$ cat src/rtl/seg_ctrl_pkg.sv
// Shared types and constants for the seven-segment score/display path.
package seg_ctrl_pkg;

  typedef enum logic [1:0] {
    IDLE   = 2'd0,
    PLAY   = 2'd1,
    RECORD = 2'd2
  } disp_state_t;

  // Digit pattern that x7segbc renders as the "High" label on digits 7..4.
  localparam logic [15:0] HIGH_LABEL = 16'h1024;

  localparam logic [7:0] MASK_ALL  = 8'hFF;
  localparam logic [7:0] MASK_LOW4 = 8'h0F;
  localparam logic [7:0] MASK_NONE = 8'h00;

  // Four BCD digits, digit 0 least significant.
  function automatic logic [15:0] pack_bcd(input logic [3:0] d3, input logic [3:0] d2,
                                           input logic [3:0] d1, input logic [3:0] d0);
    return {d3, d2, d1, d0};
  endfunction

endpackage

$ cat src/rtl/tick_gen.sv
// Restartable prescaler: one-cycle tick every TICK_DIV clocks after a restart.
module tick_gen #(
  parameter int TICK_DIV = 50_000_000
) (
  input  logic clk,
  input  logic rst_n,
  input  logic restart,
  output logic tick
);

  localparam int CW = (TICK_DIV > 1) ? $clog2(TICK_DIV) : 1;
  localparam logic [CW-1:0] CNT_LAST = CW'(TICK_DIV - 1);

  logic [CW-1:0] cnt;

  // Tick is decoded from the count so the consumer sees it in the same cycle
  // the count sits at its terminal value.
  assign tick = (cnt == CNT_LAST);

  // Count up from 0; restart or terminal count returns to 0.
  always_ff @(posedge clk or negedge rst_n) begin
    if (!rst_n) begin
      cnt <= '0;
    end else if (restart || tick) begin
      cnt <= '0;
    end else begin
      cnt <= cnt + CW'(1);
    end
  end

endmodule

$ cat src/rtl/score_disp_ctrl.sv
// Score/display controller: high score tracking, last-score capture and
// selection of what the 8-digit seven-segment display shows.
//
//   state  | meaning
//   IDLE   | attract loop: phase A = "High"+high score, phase B = last score
//   PLAY   | live score on the low four digits
//   RECORD | new high score, whole display flashing once per tick
import seg_ctrl_pkg::*;

module score_disp_ctrl #(
  parameter int TICK_DIV    = 50_000_000,
  parameter int FLASH_TICKS = 6,
  parameter int ALT_TICKS   = 4
) (
  input  logic        clk,
  input  logic        rst_n,
  input  logic        game_on,
  input  logic        game_over,
  input  logic [3:0]  score0,
  input  logic [3:0]  score1,
  input  logic [3:0]  score2,
  input  logic [3:0]  score3,
  input  logic        clr_high,
  output logic [3:0]  high_score0,
  output logic [3:0]  high_score1,
  output logic [3:0]  high_score2,
  output logic [3:0]  high_score3,
  output logic [31:0] disp_word,
  output logic [7:0]  disp_mask,
  output logic        new_record
);

  localparam int TMAX = (FLASH_TICKS > ALT_TICKS) ? FLASH_TICKS : ALT_TICKS;
  localparam int TCW  = (TMAX > 1) ? $clog2(TMAX + 1) : 1;
  localparam logic [TCW-1:0] FLASH_LAST = TCW'(FLASH_TICKS - 1);
  localparam logic [TCW-1:0] ALT_LAST   = TCW'(ALT_TICKS - 1);

  disp_state_t    state, state_d;
  logic           phase_b, phase_b_d;
  logic [TCW-1:0] tick_cnt, tick_cnt_d;
  logic [15:0]    high, high_d;
  logic [15:0]    last, last_d;
  logic [31:0]    word_d;
  logic [7:0]     mask_d;
  logic           restart;
  logic           tick;
  logic [15:0]    score;

  assign score = pack_bcd(score3, score2, score1, score0);

  assign high_score0 = high[3:0];
  assign high_score1 = high[7:4];
  assign high_score2 = high[11:8];
  assign high_score3 = high[15:12];

  tick_gen #(
    .TICK_DIV (TICK_DIV)
  ) u_tick_gen (
    .clk     (clk),
    .rst_n   (rst_n),
    .restart (restart),
    .tick    (tick)
  );

  // Next state, score registers, tick bookkeeping and next display contents.
  always_comb begin
    state_d    = state;
    phase_b_d  = phase_b;
    tick_cnt_d = tick_cnt;
    // A clear in the same cycle as game over makes the compare see 0000.
    high_d     = clr_high ? 16'h0000 : high;
    last_d     = last;
    restart    = 1'b0;
    word_d     = disp_word;
    mask_d     = disp_mask;

    case (state)
      IDLE: begin
        if (game_on) begin
          state_d = PLAY;
        end else if (tick) begin
          if (tick_cnt == ALT_LAST) begin
            phase_b_d  = ~phase_b;
            tick_cnt_d = '0;
            restart    = 1'b1;
          end else begin
            tick_cnt_d = tick_cnt + TCW'(1);
          end
        end
      end
      PLAY: begin
        if (game_over) begin
          last_d = score;
          // Digits are all <= 9, so a plain binary compare orders BCD correctly.
          if (score > high_d) begin
            high_d  = score;
            state_d = RECORD;
          end else begin
            state_d = IDLE;
          end
        end else if (!game_on) begin
          state_d = IDLE;
        end
      end
      RECORD: begin
        if (game_on) begin
          state_d = PLAY;
        end else if (tick) begin
          if (tick_cnt == FLASH_LAST) begin
            state_d = IDLE;
          end else begin
            tick_cnt_d = tick_cnt + TCW'(1);
          end
        end
      end
      default: begin
        state_d = IDLE;
      end
    endcase

    // Every state entry starts a fresh tick period and IDLE always opens on phase A.
    if (state_d != state) begin
      restart    = 1'b1;
      tick_cnt_d = '0;
      phase_b_d  = 1'b0;
    end

    case (state_d)
      IDLE: begin
        if (phase_b_d) begin
          word_d = {16'h0000, last_d};
          mask_d = MASK_LOW4;
        end else begin
          word_d = {HIGH_LABEL, high_d};
          mask_d = MASK_ALL;
        end
      end
      PLAY: begin
        word_d = {16'h0000, score};
        mask_d = MASK_LOW4;
      end
      RECORD: begin
        word_d = {HIGH_LABEL, high_d};
        if (state != RECORD) begin
          mask_d = MASK_ALL;
        end else if (tick) begin
          mask_d = (disp_mask == MASK_ALL) ? MASK_NONE : MASK_ALL;
        end else begin
          mask_d = disp_mask;
        end
      end
      default: begin
        word_d = {HIGH_LABEL, 16'h0000};
        mask_d = MASK_ALL;
      end
    endcase
  end

  // State, score and display registers; all outputs come straight from flops.
  always_ff @(posedge clk or negedge rst_n) begin
    if (!rst_n) begin
      state      <= IDLE;
      phase_b    <= 1'b0;
      tick_cnt   <= '0;
      high       <= 16'h0000;
      last       <= 16'h0000;
      disp_word  <= {HIGH_LABEL, 16'h0000};
      disp_mask  <= MASK_ALL;
      new_record <= 1'b0;
    end else begin
      state      <= state_d;
      phase_b    <= phase_b_d;
      tick_cnt   <= tick_cnt_d;
      high       <= high_d;
      last       <= last_d;
      disp_word  <= word_d;
      disp_mask  <= mask_d;
      new_record <= (state_d == RECORD);
    end
  end

endmodule

$ cat config.mk
export PLATFORM = ihp-sg13g2
export DESIGN_NAME = score_disp_ctrl
export DESIGN_NICKNAME = d
export VERILOG_FILES = /design/src/rtl/seg_ctrl_pkg.sv /design/src/rtl/tick_gen.sv /design/src/rtl/score_disp_ctrl.sv
export SDC_FILE = /design/constraint.sdc
export NUM_CORES = 1
export LEC_CHECK = 0
export BUFFER_PORTS_ARGS = -buffer_cell sg13g2_buf_2
export CAP_MARGIN = 40
export CORE_UTILIZATION = 61
export CTS_CLUSTER_SIZE = 4
export DETAILED_ROUTE_END_ITERATION = 10
export GPL_TIMING_DRIVEN = 0
export HOLD_SLACK_MARGIN = 0.05
export PLACE_DENSITY = 0.95
export SETUP_SLACK_MARGIN = 0.3
export SYNTH_ARGS = -nofsm -noshare
export SYNTH_HDL_FRONTEND = slang
export SYNTH_HIERARCHICAL = 1
export SYNTH_SLANG_ARGS = --single-unit
$ cat constraint.sdc
create_clock -name clk -period 3.7 [get_ports clk]
set_input_delay 0.555 -clock clk [delete_from_list [all_inputs] [get_ports clk]]
set_output_delay 0.555 -clock clk [all_outputs]
set_load 0.05 [all_outputs]
### After elaboration in Yosys (flattened, before gate mapping)

Cells that the tools add are included.

* bits in registers: 105
* input bits: 21
* output and inout port bits: 57
* word-level logic and storage cells: 74

* add/sub/neg operators: 2
* $lt $le $gt $ge: 1
* eq/ne operators: 16
* muxes and demuxes: 40
* bitwise operators: 1
* reductions and logical operators: 5

Operators with widths (number)
* 16-bit two-way mux: 6
* 32-bit one-hot mux with 3 select lines: 1
* 8-bit two-way mux: 4
* 29-bit two-way mux: 1
* 26-bit by 1-bit adder with 26-bit output (second input constant): 1
* 26-bit == test (second input constant): 1
* 26-bit two-way mux: 1
* 8-bit one-hot mux with 3 select lines: 1
* 3-bit two-way mux: 7
* 16-bit greater-than comparator: 1
* 2-bit two-way mux: 7
* 1-bit two-way mux: 10
* 3-bit by 2-bit != test with 1-bit output (second input constant): 3
* 3-bit != test (second input constant): 3
* 8-bit == test (second input constant): 1
* 2-bit one-hot mux with 3 select lines: 1
* 3-bit one-hot mux with 2 select lines: 1
* 6-bit AND reduction: 1
* 2-bit by 1-bit == test with 1-bit output (second input constant): 2
* 2-bit == test (second input constant): 2
* 2-bit logical NOT: 2
* 3-bit by 1-bit adder with 3-bit output (second input constant): 1
* 3-bit by 2-bit == test with 1-bit output (second input constant): 1
* 3-bit == test (second input constant): 1
* 5 further kinds: 5

### Logic depth before layout (Yosys ltp)

Gate-level depths: netlist of the first run.

* word-level depth: 9
* gate-level depth with buffers: 14
* gate-level depth less buffers: 11

### Cells and area by module

The synthesis of the first run kept the hierarchy.

By module, submodules not included
* score_disp_ctrl: times used 1, cells an instance 385, area each 5956.4 um2, seq. area each 2792.4 um2
* tick_gen: times used 1, cells an instance 165, area each 2747.0 um2, seq. area each 1273.7 um2

### Worst setup path before layout of the first run

OpenSTA, ideal clock, no wires.

* path kind: flip-flop to flip-flop
* from: reg u_tick_gen.cnt[7]
* to: reg disp_word[7]
* setup time: 124 ps
* arrival: 1892 ps
* required time: 3576 ps
* setup slack: 1684 ps
* stages on the path, launching flop included: 13
* buffers on the path: 2
* period minus slack after synthesis: 2016 ps
* path through: dfrbpq_1 nor4_1 nand3_1 nor4_1 buf_2 inv_1 nor4_2 xnor2_1 nor2_1 o21ai_1 buf_2 nand4_1 nand4_1

* cells in the longest elaborated chain, start to end: 8
* elaborated cells on any way between the ends: 14
* those cells by class: eq/ne (4); mux (9); reduce/logical (1)

Ends and longest elaborated chain
* from (decl): RTL line tick_gen.sv:14 `logic [CW-1:0] cnt;`
* from (signal assigned): RTL line tick_gen.sv:27 `cnt <= cnt + CW'(1);`
* 26-bit == test (*): RTL line tick_gen.sv:18 `assign tick = (cnt == CNT_LAST);`
* via tick: RTL line score_disp_ctrl.sv:46 `logic tick;`
* 2-bit two-way mux: RTL line score_disp_ctrl.sv:108 `end else if (tick) begin`
* 2-bit two-way mux: RTL line score_disp_ctrl.sv:106 `if (game_on) begin`
* 2-bit one-hot mux with 3 select lines: RTL line score_disp_ctrl.sv:77 `case (state)`
* 2-bit != test: RTL line score_disp_ctrl.sv:122 `if (state_d != state) begin`
* 1-bit two-way mux (*): RTL line score_disp_ctrl.sv:122
* via phase_b_d: RTL line score_disp_ctrl.sv:39 `logic phase_b, phase_b_d;`
* 29-bit two-way mux (*): RTL line score_disp_ctrl.sv:130 `if (phase_b_d) begin`
* 32-bit one-hot mux with 3 select lines (*): RTL line score_disp_ctrl.sv:128 `case (state_d)`
* via word_d[7]: RTL line score_disp_ctrl.sv:43 `logic [31:0] word_d;`
* to (signal assigned): RTL line score_disp_ctrl.sv:167 `disp_word <= {HIGH_LABEL, 16'h0000};`
* to (signal assigned): RTL line score_disp_ctrl.sv:176 `disp_word <= word_d;`
* to (decl): RTL line score_disp_ctrl.sv:28 `output logic [31:0] disp_word,`

Mark *: on every way through the listed nets, which the timed path passes. The rest lies on a longest branch.
A chain may end at the register's enable or synchronous reset.

### Final worst setup path of the first run

* from: reg u_tick_gen.cnt[0]
* to: reg disp_word[13]

Same word-level chain as after synthesis.

==> flow_summary.html, run 1 <==
<table>
<tr><th>Metric</th><th>Value</th></tr>
<tr><th colspan="2">Critical path</th></tr>
<tr><td>Worst reg-to-reg path cell count</td><td>18</td></tr>
<tr><td>Flop2flop setup slack</td><td>0.58 ns</td></tr>
<tr><td>Maximum single-stage delay on the critical path</td><td>0.30 ns</td></tr>
<tr><td>Critical path cell sequence</td><td>and4_1, buf_8, buf_1, nand2_1, nor4_1, buf_2, buf_1, buf_1, inv_1, nor4_2, xnor2_1, nor2_1, nand3_1, inv_1, buf_1, buf_1, nand2_1, nand4_1</td></tr>
<tr><td>Worst setup path startpoint</td><td>u_tick_gen/cnt[0]$_DFF_PN0_</td></tr>
<tr><td>Required time reported for the critical path endpoint</td><td>3.91 ns</td></tr>
<tr><td>Reg2reg start</td><td>u_tick_gen/cnt[0]$_DFF_PN0_</td></tr>
<tr><td>Master of the slowest instance on the critical path</td><td>sg13g2_nor4_1</td></tr>
<tr><td>Crit end category</td><td>flip-flop</td></tr>
<tr><td>CP Depth</td><td>18</td></tr>
<tr><td>R2R Path End</td><td>disp_word[13]$_DFF_PN0_</td></tr>
<tr><td>Largest delay contributor family on the critical path</td><td>buffers and inverters</td></tr>
<tr><td>Termination of the worst setup path</td><td>disp_word[13]$_DFF_PN0_</td></tr>
<tr><td>Top cell by count, worst path</td><td>sg13g2_buf_1</td></tr>
<tr><td>Kind of launch point of the worst setup path</td><td>flip-flop</td></tr>
<tr><td>Crit-path max FO</td><td>8</td></tr>
<tr><td>Worst path arrival time</td><td>3.33 ns</td></tr>
<tr><td>Sum of buffers and inverters on the critical path</td><td>9</td></tr>
<tr><td>Startpoint-to-endpoint class of the critical path</td><td>reg -&gt; reg</td></tr>
<tr><th colspan="2">Logic synthesis</th></tr>
<tr><td>Top cells by area in the synthesized netlist</td><td>sg13g2_dfrbpq_1, sg13g2_o21ai_1, sg13g2_nand2_1</td></tr>
<tr><td>Warnings from Yosys</td><td>4</td></tr>
<tr><td>Synth area leader</td><td>sg13g2_dfrbpq_1</td></tr>
<tr><td>Distinct cells, synth</td><td>38</td></tr>
<tr><td>Post-synthesis cell count</td><td>550</td></tr>
<tr><td>Synthesis-stage register bit count</td><td>83</td></tr>
<tr><td>Sequential-to-total area share from yosys stat</td><td>46.72%</td></tr>
<tr><td>Mapped cell area</td><td>8704 µm²</td></tr>
<tr><td>Area share of the leading cell type in the synthesized netlist</td><td>46.72%</td></tr>
<tr><td>Mean area per synthesized cell</td><td>15.82 µm²</td></tr>
<tr><th colspan="2">Clock tree</th></tr>
<tr><td>Root buffer selected by CTS</td><td>sg13g2_buf_4</td></tr>
<tr><td>Clk Latency, worst-skew pair</td><td>0.33 ns</td></tr>
<tr><td>Clock sink total</td><td>83</td></tr>
<tr><td>Maximum level of the CTS H-tree</td><td>4</td></tr>
<tr><td>CTS clk-pin slew, worst paths</td><td>0.03 ns</td></tr>
<tr><td>Number of buffers inserted during clock tree synthesis</td><td>17</td></tr>
<tr><td>Maximum clock insertion buffer count</td><td>2</td></tr>
<tr><td>CTS tree</td><td>done</td></tr>
<tr><td>CTS hold repair buffers</td><td>0</td></tr>
<tr><th colspan="2">Drt</th></tr>
<tr><td>Average wire length per cell after detail routing</td><td>27.55 µm</td></tr>
<tr><td>Vias per cell</td><td>6.801</td></tr>
<tr><td>Antenna-violating nets left</td><td>0</td></tr>
<tr><td>Number of DRC markers after the initial detailed-route iteration</td><td>438</td></tr>
<tr><td>DRC Markers</td><td>0</td></tr>
<tr><td>DRT Wirelength</td><td>19150 µm</td></tr>
<tr><td>Total vias in the final route</td><td>4727</td></tr>
<tr><td>Initial DRT Pass Iterations</td><td>4</td></tr>
<tr><th colspan="2">Pwr</th></tr>
<tr><td>LEAKAGE</td><td>309.9 nW</td></tr>
<tr><td>Combinational share of power</td><td>14.5%</td></tr>
<tr><td>Flop pwr share</td><td>60.0%</td></tr>
<tr><td>Largest voltage drop on the vdd net</td><td>0.01270 V</td></tr>
<tr><td>Switch Pwr</td><td>0.4871 mW</td></tr>
<tr><td>Proportion of total power due to net switching</td><td>21.61%</td></tr>
<tr><td>Total Power Consumption</td><td>2.254 mW</td></tr>
<tr><td>Int Pwr</td><td>1.766 mW</td></tr>
<tr><td>Share of power burned in the clock network</td><td>25.5%</td></tr>
<tr><td>Power per cell area</td><td>222.8 nW/µm²</td></tr>
<tr><th colspan="2">Global route</th></tr>
<tr><td>Maximum number of pins on one net before global-route repair</td><td>17</td></tr>
<tr><td>Initial antenna violation count</td><td>0</td></tr>
<tr><td>GR Util Metal2</td><td>31.11%</td></tr>
<tr><td>Metal4 Usage GRT</td><td>0.5947%</td></tr>
<tr><td>Global-route wire length before repair</td><td>30360 µm</td></tr>
<tr><td>Global Route Metal3 Usage</td><td>14.77%</td></tr>
<tr><td>Tot GR Track Use</td><td>11.11%</td></tr>
<tr><td>Grt total ovfl</td><td>0</td></tr>
<tr><td>Busiest grt layer</td><td>Metal2</td></tr>
<tr><td>Vias in the first global route</td><td>4462</td></tr>
<tr><th colspan="2">Place</th></tr>
<tr><td>Placed cell count</td><td>664</td></tr>
<tr><td>Dpl hpwl</td><td>15000 µm</td></tr>
<tr><td>Global placement routability congestion</td><td>0.5103</td></tr>
<tr><td>Port buffer count</td><td>63</td></tr>
<tr><th colspan="2">Die</th></tr>
<tr><td>Floorplan die area</td><td>23850 µm²</td></tr>
<tr><td>Top-Level Pins</td><td>78</td></tr>
<tr><td>Initial core utilization</td><td>62.40%</td></tr>
<tr><td>Well tap count</td><td>0</td></tr>
<tr><td>Die height</td><td>154.5 µm</td></tr>
<tr><td>Chip width</td><td>154.5 µm</td></tr>
<tr><td>Area of the core region</td><td>13950 µm²</td></tr>
<tr><td>Cell row count</td><td>31</td></tr>
<tr><th colspan="2">Cells and area</th></tr>
<tr><td>Signed area change from the synthesized netlist to the final layout</td><td>16.22%</td></tr>
<tr><td>Most frequent standard cell in the layout excluding fill and tap cells</td><td>sg13g2_dfrbpq_1</td></tr>
<tr><td>Post-route insts no fill</td><td>695</td></tr>
<tr><td>Most frequent cells in the layout</td><td>sg13g2_dfrbpq_1, sg13g2_buf_1, sg13g2_buf_2</td></tr>
<tr><td>Net count, final</td><td>705</td></tr>
<tr><td>Fraction of final layout cells with drive strength greater than 1</td><td>15.25%</td></tr>
<tr><td>Number of antenna cells inserted</td><td>0</td></tr>
<tr><td>Number of fill cells</td><td>605</td></tr>
<tr><th colspan="2">STA</th></tr>
<tr><td>Max-fanout violation count</td><td>1</td></tr>
<tr><td>Fraction of the cycle the final worst path needs</td><td>84.25%</td></tr>
<tr><td>Final hold viol count</td><td>0</td></tr>
<tr><td>Worst-case headroom to the max-slew limit</td><td>85.69%</td></tr>
<tr><td>Worst slew pin tran</td><td>0.3588 ns</td></tr>
<tr><td>Total of endpoints with negative setup slack in the final report</td><td>0</td></tr>
<tr><td>Final-report max-slew violation count</td><td>0</td></tr>
<tr><td>Unrepaired setup endpoints after global routing</td><td>false</td></tr>
<tr><td>Setup clock skew after layout</td><td>0.004802 ns</td></tr>
<tr><td>Fmax</td><td>320.8 MHz</td></tr>
<tr><td>Minimum clock period</td><td>3.117 ns</td></tr>
<tr><td>Setup total negative slack</td><td>0 ns</td></tr>
<tr><th colspan="2">Min path</th></tr>
<tr><td>Path type of the worst min-delay path</td><td>reg -&gt; reg</td></tr>
<tr><th colspan="2">Outcome</th></tr>
<tr><td>Failing checks</td><td>max-fanout violations</td></tr>
<tr><td>Status</td><td>finished with violations</td></tr>
<tr><th colspan="2">Flow run</th></tr>
<tr><td>Max-cap viol count</td><td>0</td></tr>
</table>
-- worst min path at each step --
stage | slack (ns) | cells after the start | from | endpoint
2_1_floorplan | 0.27 | 2 | last[3]$_DFF_PN0_ | last[3]$_DFF_PN0_
3_3_place_gp | 0.28 | 2 | last[14]$_DFF_PN0_ | last[14]$_DFF_PN0_
3_5_place_dp | 0.29 | 2 | last[14]$_DFF_PN0_ | last[14]$_DFF_PN0_
4_1_cts | 0.30 | 2 | last[14]$_DFF_PN0_ | last[14]$_DFF_PN0_
5_1_grt | 0.32 | 2 | last[14]$_DFF_PN0_ | last[14]$_DFF_PN0_
6_report | 0.30 | 2 | last[14]$_DFF_PN0_ | last[14]$_DFF_PN0_
-- flip-flops by register name, indices dropped and copies added, names as in the netlist --
signal and count:
new_record 1, last 16, tick_cnt 3, u_tick_gen/cnt 26, high 16, state 1
disp_mask 2, phase_b 1, disp_word 17
-- synth_stat cells, drive strengths merged --
master  instances
xor2            7
a21oi           6
dfrbpq         83
xnor2           9
or3             6
and3            8
buf            51
a221oi         22
tielo           1
or2             7
nand4          40
inv            42
nand2b         18
nand3b          2
nand3          19
and4            8
a21o            7
or4             2
o21ai          59
mux2           13
nor3           15
nand2          63
a22oi           6
and2           14
nor2b          10
nor4           10
nor2           22
-- power groups by stage --
stage	logic (mW)	clock network (mW)	registers, mW
final	0.326	0.575	1.35
after global routing	0.350	0.620	1.36
after CTS	0.322	0.583	1.35
after detailed placement	0.320	0	1.36
after global placement	0.300	0	1.36
after floorplan	0.158	0	1.41
-- final cells by class --
| type | instances | area (µm²) | area share, % |
|---|---|---|---|
| multi-input cells | 373 | 3852 | 38.08 |
| clock buffers | 17 | 391.9 | 3.874 |
| plain buffers | 51 | 547.9 | 5.417 |
| flip-flops and latches | 83 | 4066 | 40.20 |
| repair buffers | 103 | 861.8 | 8.520 |
| tie cells | 13 | 94.35 | 0.9327 |
| inverters | 42 | 230.4 | 2.278 |
| clock inverters | 13 | 70.76 | 0.6996 |
-- per-stage QoR --
step	worst slack (ns)	utilization, %	instance area, µm²	hold slack, ns
3_3_place_gp	1.180	67.12	9362	0.2804
3_5_place_dp	0.5096	69.15	9645	0.2903
6_report	0.5826	72.52	10120	0.2965
5_1_grt	0.3452	72.52	10120	0.3152
2_1_floorplan	1.684	-	8791	0.2698
4_1_cts	0.4735	72.46	10110	0.2997
-- layer usage --
layer,wire length (µm),up-vias
Metal4,1521,5
Metal1,-,2261
Metal5,22,-
Metal3,7394,296
Metal2,10210,2165
-- worst min-delay path, stage by stage, from the launching register on --
cell and delay, ns:
sg13g2_dfrbpq_1 0.17, sg13g2_nand2_1 0.03, sg13g2_o21ai_1 0.05
-- kinds of logic after synthesis --
group / synth area share [%]
AND/OR/NAND/NOR: 26.60
other: 0.08339
XOR/XNOR: 2.668
AO/OA/AOI/OAI: 12.28
flip-flops: 46.72
multiplexers: 2.710
buffers and inverters: 8.943
-- repair_timing --
item / CTS / global route
resized for setup: 0 / 0
endpoints found under the setup margin: 0 / 6
setup buffers: 0 / 1
No activity file was read; power rests on OpenSTA's default activity.
==> run 2: changes to the inputs <==
CORE_UTILIZATION = 58   (was 61)
PLACE_DENSITY = 0.93   (was 0.95)
clock period = 3.13 ns   (was 3.7 ns; I/O delays follow)
==> run 2 against run 1 <==
The run still ends with max-fanout violations unresolved. Combinational power up 19%. Global-route usage down 0.28 points. Utilization down 3.4 points. Register-to-register slack worse by 0.08 ns. Clock-buffer cell count unchanged. Critical path type unchanged. Critical endpoint is now disp_word[11]$_DFF_PN0_. Largest cell class unchanged.
==> flow_summary.html, run 2 (synthesized netlist as in run 1, its figures left out) <==
<table>
<tr><th>Metric</th><th>Value</th></tr>
<tr><th colspan="2">Global route</th></tr>
<tr><td>Initial antenna violation count</td><td>0</td></tr>
<tr><td>Vias in the first global route</td><td>4516</td></tr>
<tr><td>Grt total ovfl</td><td>0</td></tr>
<tr><td>Global-route wire length before repair</td><td>30410 µm</td></tr>
<tr><td>Tot GR Track Use</td><td>10.82%</td></tr>
<tr><td>Maximum number of pins on one net before global-route repair</td><td>17</td></tr>
<tr><th colspan="2">STA</th></tr>
<tr><td>Fmax</td><td>380.6 MHz</td></tr>
<tr><td>Worst slew pin tran</td><td>0.3873 ns</td></tr>
<tr><td>Worst-case headroom to the max-slew limit</td><td>84.55%</td></tr>
<tr><td>Max-fanout violation count</td><td>1</td></tr>
<tr><td>Fraction of the cycle the final worst path needs</td><td>83.95%</td></tr>
<tr><td>Total of endpoints with negative setup slack in the final report</td><td>0</td></tr>
<tr><td>Worst hold slack</td><td>0.2983 ns</td></tr>
<tr><td>Setup total negative slack</td><td>0 ns</td></tr>
<tr><td>Setup clock skew after layout</td><td>0.003836 ns</td></tr>
<tr><td>Final hold viol count</td><td>0</td></tr>
<tr><td>Minimum clock period</td><td>2.627 ns</td></tr>
<tr><td>Final-report max-slew violation count</td><td>0</td></tr>
<tr><td>Unrepaired setup endpoints after global routing</td><td>false</td></tr>
<tr><th colspan="2">Place</th></tr>
<tr><td>Port buffer count</td><td>63</td></tr>
<tr><td>Placed cell count</td><td>664</td></tr>
<tr><td>Global placement routability congestion</td><td>0.5074</td></tr>
<tr><td>Dpl hpwl</td><td>14840 µm</td></tr>
<tr><th colspan="2">Drt</th></tr>
<tr><td>Average wire length per cell after detail routing</td><td>27.81 µm</td></tr>
<tr><td>DRC Markers</td><td>0</td></tr>
<tr><td>Initial DRT Pass Iterations</td><td>4</td></tr>
<tr><td>Total vias in the final route</td><td>4728</td></tr>
<tr><td>Number of DRC markers after the initial detailed-route iteration</td><td>434</td></tr>
<tr><td>Antenna-violating nets left</td><td>0</td></tr>
<tr><td>DRT Wirelength</td><td>19410 µm</td></tr>
<tr><td>Vias per cell</td><td>6.774</td></tr>
<tr><th colspan="2">Min path</th></tr>
<tr><td>Worst Min Path Start</td><td>u_tick_gen/cnt[0]$_DFF_PN0_</td></tr>
<tr><td>Path type of the worst min-delay path</td><td>reg -&gt; reg</td></tr>
<tr><td>Worst hold path endpoint</td><td>u_tick_gen/cnt[0]$_DFF_PN0_</td></tr>
<tr><td>Worst hold path stage count</td><td>1</td></tr>
<tr><th colspan="2">Cells and area</th></tr>
<tr><td>Signed area change from the synthesized netlist to the final layout</td><td>17.14%</td></tr>
<tr><td>Net count, final</td><td>708</td></tr>
<tr><td>Register containing the most flip-flops in the final layout</td><td>u_tick_gen/cnt</td></tr>
<tr><td>Most frequent cells in the layout</td><td>sg13g2_dfrbpq_1, sg13g2_buf_2, sg13g2_buf_1</td></tr>
<tr><td>Largest registers ranked by flip-flop count</td><td>u_tick_gen/cnt x26, disp_word x17</td></tr>
<tr><td>Fraction of final layout cells with drive strength greater than 1</td><td>16.91%</td></tr>
<tr><td>Number of antenna cells inserted</td><td>0</td></tr>
<tr><td>Most frequent standard cell in the layout excluding fill and tap cells</td><td>sg13g2_dfrbpq_1</td></tr>
<tr><td>Post-route insts no fill</td><td>698</td></tr>
<tr><td>Max reg flops</td><td>26</td></tr>
<tr><th colspan="2">Critical path</th></tr>
<tr><td>Startpoint-to-endpoint class of the critical path</td><td>reg -&gt; reg</td></tr>
<tr><td>Reg2reg start</td><td>u_tick_gen/cnt[2]$_DFF_PN0_</td></tr>
<tr><td>Kind of launch point of the worst setup path</td><td>flip-flop</td></tr>
<tr><td>Required time reported for the critical path endpoint</td><td>3.31 ns</td></tr>
<tr><td>Worst path arrival time</td><td>2.81 ns</td></tr>
<tr><td>Crit-path max FO</td><td>8</td></tr>
<tr><td>Flop2flop setup slack</td><td>0.50 ns</td></tr>
<tr><td>R2R Path End</td><td>disp_word[11]$_DFF_PN0_</td></tr>
<tr><td>Worst reg-to-reg path cell count</td><td>17</td></tr>
<tr><td>Crit end category</td><td>flip-flop</td></tr>
<tr><th colspan="2">Clock tree</th></tr>
<tr><td>Number of buffers inserted during clock tree synthesis</td><td>17</td></tr>
<tr><td>Root buffer selected by CTS</td><td>sg13g2_buf_4</td></tr>
<tr><td>CTS clk-pin slew, worst paths</td><td>0.04 ns</td></tr>
<tr><td>Clk Latency, worst-skew pair</td><td>0.34 ns</td></tr>
<tr><td>CTS tree</td><td>done</td></tr>
<tr><td>Maximum level of the CTS H-tree</td><td>4</td></tr>
<tr><td>Maximum clock insertion buffer count</td><td>2</td></tr>
<tr><td>Clock sink total</td><td>83</td></tr>
<tr><th colspan="2">Die</th></tr>
<tr><td>Cell row count</td><td>32</td></tr>
<tr><td>Floorplan die area</td><td>24810 µm²</td></tr>
<tr><td>Area of the core region</td><td>14750 µm²</td></tr>
<tr><td>Die height</td><td>157.5 µm</td></tr>
<tr><td>Initial core utilization</td><td>59.02%</td></tr>
<tr><td>Top-Level Pins</td><td>78</td></tr>
<tr><td>Chip width</td><td>157.5 µm</td></tr>
<tr><td>Well tap count</td><td>0</td></tr>
<tr><th colspan="2">Outcome</th></tr>
<tr><td>Failing checks</td><td>max-fanout violations</td></tr>
<tr><td>Status</td><td>finished with violations</td></tr>
<tr><th colspan="2">Pwr</th></tr>
<tr><td>Total Power Consumption</td><td>2.678 mW</td></tr>
<tr><td>Largest voltage drop on the vdd net</td><td>0.004420 V</td></tr>
<tr><td>LEAKAGE</td><td>352.1 nW</td></tr>
<tr><td>Power per cell area</td><td>262.7 nW/µm²</td></tr>
<tr><th colspan="2">Flow run</th></tr>
<tr><td>Max-cap viol count</td><td>0</td></tr>
</table>
## run 2: layout make-up
class,instances,area (µm²)
flip-flops and latches,83,4068
tie cells,13,94.35
plain buffers,51,549.8
inverters,42,232.2
fillers,672,4552
clock inverters,13,70.76
clock buffers,17,391.9
multi-input cells,373,3868
repair buffers,106,919.9
## run 2: repair_timing
item / in CTS / in global routing
hold buffers: 0 / 0
setup buffers: 2 / 2
pin swaps: 2 / 6
resized for setup: 9 / 6
setup endpoints to repair: 33 / 30
## run 2: per-stage QoR
stage	setup slack [ns]	instance area (µm²)	util [%]
2_1_floorplan	1.114	8791	-
5_1_grt	0.3034	10200	69.13
6_report	0.5025	10200	69.13
3_3_place_gp	0.6027	9362	63.48
3_5_place_dp	-0.2192	9645	65.40
4_1_cts	0.3456	10150	68.85
## run 2: routing by layer
metal | global-route usage [%] | wire length, µm
Metal3 | 14.27 | 7314
Metal5 | 0 | 0
Metal4 | 1.606 | 1998
Metal2 | 29.33 | 10100
## run 2: worst max-delay path by stage
stage,start,endpoint,slack (ns),cells after the start
finish,u_tick_gen/cnt[2]$_DFF_PN0_,disp_word[11]$_DFF_PN0_,0.50,17
global route,u_tick_gen/cnt[2]$_DFF_PN0_,disp_word[14]$_DFF_PN0_,0.30,17
CTS,u_tick_gen/cnt[1]$_DFF_PN0_,disp_word[7]$_DFF_PN0_,0.35,18
detailed placement,u_tick_gen/cnt[1]$_DFF_PN0_,disp_word[7]$_DFF_PN0_,-0.22,18
global placement,u_tick_gen/cnt[7]$_DFF_PN0_,disp_word[10]$_DFF_PN0_,0.60,12
floorplan,u_tick_gen/cnt[7]$_DFF_PN0_,disp_word[7]$_DFF_PN0_,1.11,12
## run 2: worst max-delay path, stage by stage, from the launching register on
cell             delay [ns]
sg13g2_dfrbpq_1        0.22
sg13g2_and4_2          0.23
sg13g2_buf_8           0.09
sg13g2_buf_2           0.11
sg13g2_nand2_1         0.08
sg13g2_nor4_2          0.15
sg13g2_buf_2           0.11
sg13g2_buf_1           0.13
sg13g2_buf_8           0.11
sg13g2_buf_2           0.11
sg13g2_inv_1           0.07
sg13g2_nor4_2          0.17
sg13g2_xnor2_1         0.14
sg13g2_nor2_2          0.09
sg13g2_o21ai_1         0.15
sg13g2_buf_2           0.16
sg13g2_nand3_1         0.17
sg13g2_o21ai_1         0.17
## run 2: power by group
part / switching [mW] / internal [mW]
clock: 0.294 / 0.398
combinational: 0.257 / 0.130
sequential: 0.0369 / 1.56
==> run 3: changes to the inputs <==
clock period = 2.44 ns   (was 3.13 ns; I/O delays follow)
==> run 3 against run 2 <==
The run still ends with max-fanout violations unresolved. Sequential share of layout area is 1.7 points lower. Clock-buffer cell count stayed put. Worst hold slack worse by 0.077 ns. Routed wire length is 6.8% higher.
==> flow_summary.html, run 3 (synthesized netlist as in run 1, its figures left out) <==
<table>
<tr><th>Metric</th><th>Value</th></tr>
<tr><th colspan="2">Die</th></tr>
<tr><td>Chip width</td><td>157.5 µm</td></tr>
<tr><td>Initial core utilization</td><td>59.02%</td></tr>
<tr><td>Die height</td><td>157.5 µm</td></tr>
<tr><td>Area of the core region</td><td>14750 µm²</td></tr>
<tr><td>Cell row count</td><td>32</td></tr>
<tr><td>Top-Level Pins</td><td>78</td></tr>
<tr><td>Floorplan die area</td><td>24810 µm²</td></tr>
<tr><td>Well tap count</td><td>0</td></tr>
<tr><th colspan="2">Min path</th></tr>
<tr><td>Worst Min Path Start</td><td>score0[2]</td></tr>
<tr><td>Path type of the worst min-delay path</td><td>in -&gt; reg</td></tr>
<tr><td>Worst hold path stage count</td><td>3</td></tr>
<tr><td>Worst hold path endpoint</td><td>high[2]$_DFF_PN0_</td></tr>
<tr><th colspan="2">Place</th></tr>
<tr><td>Placed cell count</td><td>664</td></tr>
<tr><td>Global placement routability congestion</td><td>0.5074</td></tr>
<tr><td>Post-Place Worst Slack</td><td>-0.9092 ns</td></tr>
<tr><td>Port buffer count</td><td>63</td></tr>
<tr><td>Area after DPL</td><td>9645 µm²</td></tr>
<tr><td>Dpl hpwl</td><td>14840 µm</td></tr>
<tr><th colspan="2">Outcome</th></tr>
<tr><td>Status</td><td>finished with violations</td></tr>
<tr><td>Failing checks</td><td>max-fanout violations</td></tr>
<tr><th colspan="2">Pwr</th></tr>
<tr><td>LEAKAGE</td><td>340.4 nW</td></tr>
<tr><td>Power per cell area</td><td>325.3 nW/µm²</td></tr>
<tr><td>Largest voltage drop on the vdd net</td><td>0.007843 V</td></tr>
<tr><td>Total Power Consumption</td><td>3.473 mW</td></tr>
<tr><th colspan="2">Clock tree</th></tr>
<tr><td>CTS tree</td><td>done</td></tr>
<tr><td>Maximum clock insertion buffer count</td><td>2</td></tr>
<tr><td>Number of buffers inserted during clock tree synthesis</td><td>17</td></tr>
<tr><td>Clock sink total</td><td>83</td></tr>
<tr><td>CTS clk-pin slew, worst paths</td><td>0.04 ns</td></tr>
<tr><td>Maximum level of the CTS H-tree</td><td>4</td></tr>
<tr><td>Root buffer selected by CTS</td><td>sg13g2_buf_4</td></tr>
<tr><td>Clk Latency, worst-skew pair</td><td>0.34 ns</td></tr>
<tr><th colspan="2">Cells and area</th></tr>
<tr><td>Signed area change from the synthesized netlist to the final layout</td><td>22.66%</td></tr>
<tr><td>Most frequent standard cell in the layout excluding fill and tap cells</td><td>sg13g2_buf_1</td></tr>
<tr><td>Fraction of final layout cells with drive strength greater than 1</td><td>19.53%</td></tr>
<tr><td>Final cell area excluding filler cells</td><td>10680 µm²</td></tr>
<tr><td>Number of fill cells</td><td>612</td></tr>
<tr><td>Number of antenna cells inserted</td><td>0</td></tr>
<tr><td>Largest registers ranked by flip-flop count</td><td>u_tick_gen/cnt x26, disp_word x17</td></tr>
<tr><td>Post-route insts no fill</td><td>722</td></tr>
<tr><td>Register containing the most flip-flops in the final layout</td><td>u_tick_gen/cnt</td></tr>
<tr><td>Max reg flops</td><td>26</td></tr>
<tr><td>Final core occ</td><td>72.39%</td></tr>
<tr><td>Most frequent cells in the layout</td><td>sg13g2_buf_1, sg13g2_dfrbpq_1, sg13g2_buf_2</td></tr>
<tr><td>Net count, final</td><td>732</td></tr>
<tr><th colspan="2">Global route</th></tr>
<tr><td>Grt total ovfl</td><td>0</td></tr>
<tr><td>Tot GR Track Use</td><td>11.21%</td></tr>
<tr><td>Vias in the first global route</td><td>4616</td></tr>
<tr><td>GR Util Metal2</td><td>30.63%</td></tr>
<tr><td>Initial antenna violation count</td><td>0</td></tr>
<tr><td>Global-route wire length before repair</td><td>31380 µm</td></tr>
<tr><td>Global Route Metal3 Usage</td><td>14.47%</td></tr>
<tr><td>Metal4 Usage GRT</td><td>1.809%</td></tr>
<tr><td>Busiest grt layer</td><td>Metal2</td></tr>
<tr><td>Maximum number of pins on one net before global-route repair</td><td>17</td></tr>
<tr><th colspan="2">Critical path</th></tr>
<tr><td>Crit end category</td><td>flip-flop</td></tr>
<tr><td>Required time reported for the critical path endpoint</td><td>2.63 ns</td></tr>
<tr><td>Critical path cell sequence</td><td>and4_2, buf_8, buf_16, nand2_2, nor4_2, buf_2, buf_8, buf_16, buf_16, inv_8, nor4_2, xnor2_1, nor2_2, o21ai_1, buf_2, nand3_1, buf_1, o21ai_1</td></tr>
<tr><td>Reg2reg start</td><td>u_tick_gen/cnt[0]$_DFF_PN0_</td></tr>
<tr><td>Maximum single-stage delay on the critical path</td><td>0.21 ns</td></tr>
<tr><td>Flop2flop setup slack</td><td>0.15 ns</td></tr>
<tr><td>Kind of launch point of the worst setup path</td><td>flip-flop</td></tr>
<tr><td>Worst path arrival time</td><td>2.48 ns</td></tr>
<tr><td>Crit-path max FO</td><td>3</td></tr>
<tr><td>R2R Path End</td><td>disp_word[2]$_DFF_PN0_</td></tr>
<tr><td>Worst reg-to-reg path cell count</td><td>18</td></tr>
<tr><td>Top cell by count, worst path</td><td>sg13g2_buf_16</td></tr>
<tr><td>Startpoint-to-endpoint class of the critical path</td><td>reg -&gt; reg</td></tr>
<tr><td>Master of the slowest instance on the critical path</td><td>sg13g2_and4_2</td></tr>
<tr><th colspan="2">STA</th></tr>
<tr><td>Post-route worst setup slack</td><td>0.1484 ns</td></tr>
<tr><td>Unrepaired setup endpoints after global routing</td><td>true</td></tr>
<tr><td>Max-fanout violation count</td><td>1</td></tr>
<tr><td>Setup clock skew after layout</td><td>0.008582 ns</td></tr>
<tr><td>Fraction of the cycle the final worst path needs</td><td>93.92%</td></tr>
<tr><td>Worst hold slack</td><td>0.2212 ns</td></tr>
<tr><td>Worst-case headroom to the max-slew limit</td><td>82.87%</td></tr>
<tr><td>Total of endpoints with negative setup slack in the final report</td><td>0</td></tr>
<tr><td>Setup total negative slack</td><td>0 ns</td></tr>
<tr><td>Final hold viol count</td><td>0</td></tr>
<tr><td>Final-report max-slew violation count</td><td>0</td></tr>
<tr><td>Minimum clock period</td><td>2.292 ns</td></tr>
<tr><td>Worst slew pin tran</td><td>0.4296 ns</td></tr>
<tr><td>Fmax</td><td>436.4 MHz</td></tr>
<tr><th colspan="2">Drt</th></tr>
<tr><td>DRT Wirelength</td><td>20730 µm</td></tr>
<tr><td>Initial DRT Pass Iterations</td><td>4</td></tr>
<tr><td>Number of DRC markers after the initial detailed-route iteration</td><td>528</td></tr>
<tr><td>Antenna-violating nets left</td><td>0</td></tr>
<tr><td>Average wire length per cell after detail routing</td><td>28.71 µm</td></tr>
<tr><td>Total vias in the final route</td><td>5031</td></tr>
<tr><td>DRC Markers</td><td>0</td></tr>
<tr><td>Vias per cell</td><td>6.968</td></tr>
<tr><th colspan="2">Flow run</th></tr>
<tr><td>Max-cap viol count</td><td>0</td></tr>
</table>
==> run 3: cell types whose count changed in the layout (fill, tap and decap cells not counted), sizes merged <==
| cell | before | now |
|---|---|---|
| buf | 174 | 198 |
==> run 3: worst max-delay path by stage <==
stage,from,to,slack (ns),depth (start not counted)
6_report,u_tick_gen/cnt[0]$_DFF_PN0_,disp_word[2]$_DFF_PN0_,0.15,18
5_1_grt,u_tick_gen/cnt[3]$_DFF_PN0_,disp_word[2]$_DFF_PN0_,0.04,18
4_1_cts,u_tick_gen/cnt[0]$_DFF_PN0_,disp_word[14]$_DFF_PN0_,0.28,17
3_5_place_dp,u_tick_gen/cnt[1]$_DFF_PN0_,disp_word[7]$_DFF_PN0_,-0.91,18
3_3_place_gp,u_tick_gen/cnt[7]$_DFF_PN0_,disp_word[10]$_DFF_PN0_,-0.09,12
2_1_floorplan,u_tick_gen/cnt[7]$_DFF_PN0_,disp_word[7]$_DFF_PN0_,0.42,12
==> run 3: timing repair <==
item	in CTS	in global routing
setup buffers	21	7
setup endpoints to repair	58	47
pin swaps	18	18
hold buffers	0	0
resized for setup	42	19
==> run 3: critical path, delay by kind of cell (launching register included) <==
kind / cells / cell delay, ns
and+or+nand+nor: 6 / 0.82
buffers and inverters: 9 / 0.74
AOI/OAI and AO/OA: 2 / 0.24
DFF: 1 / 0.19
xor gates and xnor gates: 1 / 0.14
==> run 3: cell type report <==
cell class                 count  area (µm²)  area share (%)
clock buffer                  17       391.9           3.671
tie                           13       94.35          0.8838
inverter                      42       246.8           2.311
buffer                        51       615.1           5.761
clock inverter                13       70.76          0.6628
timing repair buffer         130        1305           12.22
multi-input combinational    373        3879           36.34
sequential                    83        4073           38.15
==> run 3: layer usage <==
| metal | part of all wire (%) | routed length (µm) |
|---|---|---|
| Metal2 | 53 | 10920 |
| Metal5 | 0.20 | 41 |
| Metal3 | 36 | 7497 |
| Metal4 | 11 | 2270 |
==> run 3: where the power goes <==
group	total, mW	switching [mW]	internal, mW
Combinational	0.535	0.342	0.192
Sequential	2.05	0.0464	2.00
Clock	0.889	0.378	0.510
Total	3.47	0.767	2.71
